===== src/rtl/led_blink_driver.sv =====
// Turns single-cycle event pulses into visible LED blinks (ON_CYCLES on, OFF_CYCLES dark),
// queueing requests that arrive mid-blink in a saturating pending counter.
module led_blink_driver #(
    parameter int unsigned ON_CYCLES   = 6250000,
    parameter int unsigned OFF_CYCLES  = 6250000,
    parameter int unsigned MAX_PENDING = 15,
    parameter int unsigned PEND_W      = $clog2(MAX_PENDING + 1)
) (
    input  logic              clk,
    input  logic              reset,
    input  logic              pulse,
    output logic              led,
    output logic              busy,
    output logic [PEND_W-1:0] pending,
    output logic              overflow
);

    localparam int unsigned MAX_CYC = (ON_CYCLES > OFF_CYCLES) ? ON_CYCLES : OFF_CYCLES;
    // Keep at least one bit so 1-cycle phases still synthesize.
    localparam int unsigned TIMER_W = (MAX_CYC > 1) ? $clog2(MAX_CYC) : 1;

    localparam logic [TIMER_W-1:0] ON_LOAD  = TIMER_W'(ON_CYCLES - 1);
    localparam logic [TIMER_W-1:0] OFF_LOAD = TIMER_W'(OFF_CYCLES - 1);
    localparam logic [PEND_W-1:0]  PEND_MAX = PEND_W'(MAX_PENDING);

    typedef enum logic [1:0] {
        StIdle = 2'd0,
        StOn   = 2'd1,
        StOff  = 2'd2
    } state_e;

    state_e             state_q, state_d;
    logic [TIMER_W-1:0] timer_q, timer_d;
    logic [PEND_W-1:0]  pend_q, pend_d;
    logic               ovf_d;
    logic               led_q, busy_q, ovf_q;

    always_comb begin
        state_d = state_q;
        timer_d = timer_q;
        pend_d  = pend_q;
        ovf_d   = 1'b0;

        unique case (state_q)
            StIdle: begin
                if (pulse) begin
                    state_d = StOn;
                    timer_d = ON_LOAD;
                end
            end
            StOn, StOff: begin
                if (state_q == StOff && timer_q == '0) begin
                    // End of the dark gap: start the next blink if anything is waiting.
                    if (pend_q != '0) begin
                        state_d = StOn;
                        timer_d = ON_LOAD;
                        if (!pulse) begin
                            pend_d = pend_q - PEND_W'(1);
                        end
                    end else if (pulse) begin
                        state_d = StOn;
                        timer_d = ON_LOAD;
                    end else begin
                        state_d = StIdle;
                    end
                end else begin
                    if (state_q == StOn && timer_q == '0) begin
                        state_d = StOff;
                        timer_d = OFF_LOAD;
                    end else begin
                        timer_d = timer_q - TIMER_W'(1);
                    end
                    if (pulse) begin
                        if (pend_q < PEND_MAX) begin
                            pend_d = pend_q + PEND_W'(1);
                        end else begin
                            ovf_d = 1'b1;
                        end
                    end
                end
            end
            default: begin
                state_d = StIdle;
            end
        endcase
    end

    always_ff @(posedge clk) begin
        if (reset) begin
            state_q <= StIdle;
            timer_q <= '0;
            pend_q  <= '0;
            led_q   <= 1'b0;
            busy_q  <= 1'b0;
            ovf_q   <= 1'b0;
        end else begin
            state_q <= state_d;
            timer_q <= timer_d;
            pend_q  <= pend_d;
            led_q   <= (state_d == StOn);
            busy_q  <= (state_d != StIdle);
            ovf_q   <= ovf_d;
        end
    end

    assign led      = led_q;
    assign busy     = busy_q;
    assign pending  = pend_q;
    assign overflow = ovf_q;

endmodule

===== config.mk =====
export PLATFORM = ihp-sg13g2
export DESIGN_NAME = led_blink_driver
export DESIGN_NICKNAME = d
export VERILOG_FILES = /design/src/rtl/led_blink_driver.sv
export SDC_FILE = /design/constraint.sdc
export NUM_CORES = 1
export LEC_CHECK = 0
export ABC_AREA = 1
export BUFFER_PORTS_ARGS = -buffer_cell sg13g2_buf_2
export CORE_UTILIZATION = 55
export DETAILED_ROUTE_END_ITERATION = 8
export PLACE_DENSITY_LB_ADDON = 0.25
export REMOVE_ABC_BUFFERS = 1
export SYNTH_ARGS = -nofsm -noshare
export SYNTH_HDL_FRONTEND = slang
export SYNTH_SLANG_ARGS = --single-unit

===== constraint.sdc =====
create_clock -name clk -period 2.2 [get_ports clk]
set_input_delay 0.22 -clock clk [delete_from_list [all_inputs] [get_ports clk]]
set_output_delay 0.22 -clock clk [all_outputs]
set_load 0.005 [all_outputs]

==> flow_metrics.tcl, run 1 <==
set metrics [dict create \
    drt_iter0_markers 202 \
    hold_viol 0 \
    fin_crit_ps 1910 \
    total_leakage_power_nw 144 \
    netlist.area_leader.share 0.442 \
    grt.overflow.total 0 \
    power.total_w 0.00130 \
    yosys.area.top_type "dfrbpq_1" \
    setup_violations 0 \
    stdcell_area_um2 3910 \
    initial_core_util 0.578 \
    status "completed" \
    holdBufCountCts 0 \
    cts_buffer_depth 2 \
    wl_metal4_um 108 \
    cp_max_fo 7 \
    cp_common_cell "nand4_1" \
    dieArea_um2 13000 \
    grt_max_degree 9 \
    critPathMaxStageDelay_ps 360 \
    peakVddDrop_uv 2650 \
    rsz0062_at_grt "no" \
    clock_sinks 31 \
    fin_worst_skew_ps 6.67 \
    ios 10 \
    wl_metal2_mm 3.16 \
    hold_path.class "in2reg" \
    antenna_found_initial 0 \
    detail_route.wl_per_cell_um 18.6 \
    firstDrtPassIters 4 \
    netSwitchingPower_w 0.000267 \
    power_frac_clock 0.215 \
    min_to "overflow$_SDFF_PP0_" \
    grt_pass1_vias 1641 \
    worst_pin_slew_ps 359 \
    place_area_um2 3760 \
    seq_power_share 0.647 \
    vias 1635 \
    switching_share 0.205 \
    dpl.hpwl_mm 4.33 \
    timing.rr.start "timer_q[0]$_SDFFE_PP0P_" \
    ctsResizeCount 0 \
    die_h_um 114 \
    crit_type "reg2reg" \
    place_congestion 0.458 \
    rr_worst_depth 10 \
    startpoint "timer_q[0]$_SDFFE_PP0P_" \
    holdPathStages 3 \
    yosys-top-cells-area "dfrbpq_1 44%, nand2_1 7.6%, o21ai_1 7.4%, a21oi_1 5.3%, xnor2_1 4.6%" \
    root_buffer "buf_4" \
    cap_violations 0 \
    netlist_instances 240 \
    grt_usage 0.0664 \
    drive_gt1_frac 0.171 \
    die_w_um 114 \
    coreArea_um2 5950 \
    cp.arrival_ps 2000 \
    slew_headroom 0.857 \
    holdCritStartpoint "pulse" \
    ant_nets 0 \
    yosysWarningCount 1 \
    cpMaxStageDelayCell "nand4_1" \
    cts_tree "done" \
    numCtsBuffers 9 \
    comb_power_share 0.138 \
    worstSkewPairLatency_ps 220 \
    drv_fanout 0 \
    max_freq_mhz 525 \
    r2r_slack_ps 290 \
    fin_nets 302 \
    antennaDiodeCount 0 \
    required_ps 2300 \
    final_cells 298 \
    synth_seq_cells 31 \
    fin_crit_sh 0.866 \
    r2r_end "pending[2]$_SDFFE_PP0P_" \
    wl_metal3_mm 2.28 \
    drc 0 \
    powerDensity_nw_per_um2 332 \
    ys_seq_area_frac 0.442 \
    start_kind "register" \
    crit_chain "nor2_2 > nand4_1 > nor3_2 > nand4_1 > nor3_2 > nand4_1 > nor2_1 > a21oi_1 > xnor2_1 > a21oi_1" \
    end_kind "register" \
    cts.htree.levels 3 \
    final_max_slew_viol_count 0 \
    nWellTaps 0 \
    yosysUniqueCellTypes 29 \
    clk_pin_slew_ps 40 \
    p_int_w 0.00103 \
    port_buffers 9 \
    viasPerCell 5.49 \
    core.rowCount 20 \
    totalWireLength_mm 5.56 \
    syn_area_um2 3440 \
    syn_to_final_growth_pct 13.7 \
    place_inst 286 \
    syn-mean-instance-area_um2 14.3 \
    top_layer "Metal5" \
    grt_pass1_wl_mm 9.40 \
]
[kinds of logic (layout without fill, tap and decap cells)]
family	Yosys count	after routing	share of synthesized area
AO/OA/AOI/OAI	60	60	0.176
AND/OR/NAND/NOR	101	101	0.255
flip-flops	31	31	0.442
buffers and inverters	33	61	0.0665
XOR/XNOR	14	14	0.0591
other	1	31	0.00211
[metrics by stage]
stage | worst slack [ps] | utilization | setup TNS (ps) | hold WS [ps]
after floorplan | -103 | - | -342 | 273
after global placement | 276 | 0.632 | 0 | 293
after detailed placement | 224 | 0.632 | 0 | 312
after CTS | 206 | 0.655 | 0 | 223
after global routing | 104 | 0.657 | 0 | 215
final | 294 | 0.657 | 0 | 226
[sequential cells by signal (all words and copies together), names as in the netlist]
name / flops
pending: 4
busy: 1
timer_q: 23
state_q: 2
overflow: 1
[repair_timing]
action | CTS | global route
setup endpoints to repair | 0 | 1
endpoints found under the hold margin | 0 | 0
setup buffers | 0 | 2
[synthesized netlist by cell type (all sizes together)]
library cell and count:
a21oi 30, and2 2, inv 26, dlygate4sd2 1, a21o 1, nand2b 3
or2 1, nand3b 1, xor2 3, tiehi 1, nor2 30, dfrbpq 31
nand3 6, nand2 40, o21ai 28, a22oi 1, nor2b 4, nor3 9
xnor2 11, buf 6, nand4 5
[worst max-delay path: cells and delay by family (launching register included)]
family           cells  cell delay [ps]
AND/OR/NAND/NOR      7             1310
flip-flops           1              220
XOR/XNOR             1              110
AO/OA/AOI/OAI        2              150
[power by group through the flow]
stage          Clock, W  Combinational (W)  Sequential, W
6_report       0.000279           0.000179       0.000840
5_1_grt        0.000313           0.000202       0.000844
4_1_cts        0.000288           0.000174       0.000840
3_5_place_dp          0           0.000173       0.000848
3_3_place_gp          0           0.000171       0.000846
2_1_floorplan         0           0.000132       0.000841
[metal layers]
layer / vias up / track usage
Metal2: 700 / 0.178
Metal1: 896 / -
Metal3: 37 / 0.0961
Metal4: 2 / 0.00111
Metal5: - / 0
[worst max path at each step]
stage,slack [ps],cells after the start,to
global route,100,14,pending[2]$_SDFFE_PP0P_
global placement,280,10,pending[1]$_SDFFE_PP0P_
floorplan,-100,10,pending[1]$_SDFFE_PP0P_
detailed placement,220,10,pending[2]$_SDFFE_PP0P_
CTS,210,10,pending[2]$_SDFFE_PP0P_
finish,290,10,pending[2]$_SDFFE_PP0P_
[final cells by class]
class	count	area, um2
clock buffer	9	131
tie	31	225
timing repair buffer	25	200
fill	315	2040
sequential	31	1520
multi-input combinational	175	1680
clock inverter	1	5.44
inverter	26	147
[placed cells by master (no fill, tap or decap)]
cell,synthesis,routed
o21ai_1,28,28
nor2b_2,1,1
inv_2,3,3
tiehi,1,31
buf_2,0,10
nor2_2,11,11
xor2_1,3,3
nand3b_1,1,1
nand4_1,5,5
xnor2_1,11,11
a22oi_1,1,1
or2_2,1,1
nand2_1,36,36
buf_4,1,9
a21oi_2,10,10
nor2_1,19,19
nor2b_1,3,3
nand2_2,4,4
nor3_1,7,7
nand2b_1,3,3
a21o_1,1,1
and2_1,2,2
nor3_2,2,2
a21oi_1,20,20
dfrbpq_1,31,31
buf_1,4,15
inv_1,23,24
nand3_1,6,6
No activity file was read; power rests on OpenSTA's default activity.
==> run 2, diff against run 1 <==
--- a/config.mk
+++ b/config.mk
@@ -5,7 +5,6 @@
 export SDC_FILE = /design/constraint.sdc
 export NUM_CORES = 1
 export LEC_CHECK = 0
-export ABC_AREA = 1
 export BUFFER_PORTS_ARGS = -buffer_cell sg13g2_buf_2
 export CORE_UTILIZATION = 55
 export DETAILED_ROUTE_END_ITERATION = 8
==> run 2 against run 1 <==
  * Global-route usage increased by 0.60 points
  * Sequential cell count unchanged
  * Sequential share of layout area increased by 0.60 points
  * Hold slack got worse by 36 ps
  * Maximum frequency increased by 15%
  * Setup slack improved by 250 ps
  * Sequential power increased by 1%
  * Clock skew decreased by 1.1 ps
  * Register-to-register slack improved by 250 ps
  * Critical path type unchanged
==> flow_metrics.tcl, run 2 <==
set metrics [dict create \
    status "completed" \
    yosysUniqueCellTypes 31 \
    ctsResizeCount 0 \
    syn_area_um2 3420 \
    final_cell_mix "31 x dfrbpq_1, 31 x tiehi, 27 x nor2_1, 21 x nand2_1" \
    cts_buffer_depth 2 \
    coreArea_um2 5910 \
    drt_iter0_markers 127 \
    place_congestion 0.436 \
    drive_gt1_frac 0.0922 \
    startpoint "timer_q[0]$_SDFFE_PP0P_" \
    antennaDiodeCount 0 \
    syn_to_final_growth_pct 12.6 \
    crit_type "reg2reg" \
    top_register "timer_q" \
    netlist.area_leader.share 0.444 \
    postCtsSetupBuffers 0 \
    end_kind "register" \
    ys_seq_area_frac 0.444 \
    hold_viol 0 \
    cpMaxStageDelayCell "dfrbpq_1" \
    fin_nets 286 \
    holdBufCountCts 0 \
    grt_usage 0.0724 \
    slew_headroom 0.847 \
    grt_max_degree 9 \
    setup_violations 0 \
    fin_crit_sh 0.752 \
    worstSkewPairLatency_ps 220 \
    yosys-top-cells-area "dfrbpq_1 44%, nor2_1 5.7%, a21oi_1 4.5%, o21ai_1 4.5%, nand2_1 4.5%" \
    syn-mean-instance-area_um2 14.8 \
    cp_max_fo 8 \
    root_buffer "buf_4" \
    netlist_instances 231 \
    cap_violations 0 \
    grt.overflow.total 0 \
    yosys.area.top_type "dfrbpq_1" \
    cts_tree "done" \
    r2r_slack_ps 550 \
    yosysWarningCount 1 \
    synthTopCellsByCount "31 x dfrbpq_1, 27 x nor2_1, 21 x nand2_1, 17 x a21oi_1, 17 x o21ai_1" \
    fin_worst_skew_ps 5.61 \
    antenna_found_initial 0 \
    rsz0062_at_grt "no" \
    cp.arrival_ps 1720 \
    ant_nets 0 \
    totalWireLength_mm 6.07 \
    powerDensity_nw_per_um2 342 \
    max_freq_mhz 605 \
    die_w_um 114 \
    final.setup.tns_ps 0 \
    port_buffers 9 \
    power.total_w 0.00132 \
    min_to "timer_q[17]$_SDFFE_PP0P_" \
    grt_pass1_wl_mm 10.1 \
    hold_path.class "in2reg" \
    start_kind "register" \
    numCtsBuffers 9 \
    required_ps 2270 \
    firstDrtPassIters 4 \
    worst_slack_ps 546 \
    synth_seq_cells 31 \
    detail_route.wl_per_cell_um 21.5 \
    core.rowCount 20 \
    largest_reg_flops 23 \
    clock_sinks 31 \
    rr_worst_depth 7 \
    vias 1767 \
    r2r_end "timer_q[16]$_SDFFE_PP0P_" \
    clk_pin_slew_ps 40 \
    ys.flop_type "dfrbpq_1" \
    peakVddDrop_uv 3460 \
    worst_pin_slew_ps 384 \
    dieArea_um2 13000 \
    crit_chain "nor3_2 > and2_2 > and4_1 > buf_1 > a21o_1 > nor4_1 > nor4_1" \
    viasPerCell 6.27 \
    nWellTaps 0 \
    cts.htree.levels 3 \
    holdCritStartpoint "reset" \
    initial_core_util 0.578 \
    drv_fanout 0 \
    yosysMostFrequentCell "dfrbpq_1" \
    fin_crit_ps 1650 \
    cp_common_cell "nor4_1" \
    critPathMaxStageDelay_ps 220 \
    ios 10 \
    die_h_um 114 \
    grt_pass1_vias 1675 \
    total_leakage_power_nw 143 \
    timing.rr.start "timer_q[0]$_SDFFE_PP0P_" \
    pre_cts_slack_ps 585 \
    final_max_slew_viol_count 0 \
    drc 0 \
    dpl.hpwl_mm 4.67 \
    holdPathStages 2 \
]
[run 2: cell families after synthesis]
logic type | Yosys count | synth area share
AOI/OAI and AO/OA | 55 | 0.169
xor gates and xnor gates | 2 | 0.00849
buffers and inverters | 25 | 0.0510
DFF | 31 | 0.444
muxes | 3 | 0.0159
other | 1 | 0.00212
and+or+nand+nor | 114 | 0.309
[run 2: critical path: cells and delay by family (launching register included)]
family	cells	cell delay, ps
simple gates	5	870
compound gates	1	220
flops	1	220
buf+inv	1	190
[run 2: per-stage QoR]
| step | util | instances | instance area, um2 | hold slack (ps) |
|---|---|---|---|---|
| after detailed placement | 0.628 | 272 | 3710 | 299 |
| after global routing | 0.651 | 282 | 3850 | 183 |
| final | 0.651 | 282 | 3850 | 190 |
| after CTS | 0.651 | 282 | 3850 | 183 |
| after global placement | 0.628 | 272 | 3710 | 299 |
| after floorplan | - | 251 | 3540 | 273 |
[run 2: power by group]
group | switching, W | total (W) | internal, W
clock network | 0.000133 | 0.000283 | 0.000151
registers | 0.0000289 | 0.000851 | 0.000822
logic | 0.000116 | 0.000182 | 0.0000663
[run 2: layer usage]
metal / vias to the layer above / global-route usage / wire length, um
Metal5: - / 0 / 0
Metal4: 0 / 0 / 257
Metal3: 50 / 0.108 / 2670
Metal2: 792 / 0.191 / 3150
Metal1: 925 / - / -
[run 2: worst max path at each step]
stage	slack, ps	endpoint
2_1_floorplan	900	timer_q[18]$_SDFFE_PP0P_
3_3_place_gp	660	timer_q[18]$_SDFFE_PP0P_
3_5_place_dp	590	timer_q[16]$_SDFFE_PP0P_
4_1_cts	570	timer_q[16]$_SDFFE_PP0P_
5_1_grt	440	timer_q[16]$_SDFFE_PP0P_
6_report	550	timer_q[16]$_SDFFE_PP0P_
[run 2: cell type report]
type                            instances  area (um2)
Timing Repair Buffer                   21         171
Sequential cell                        31        1520
Tie cell                               31         225
Fill cell                             319        2060
Clock inverter                          1        5.44
Clock buffer                            9         131
Multi-Input combinational cell        174        1720
Inverter                               15        81.6
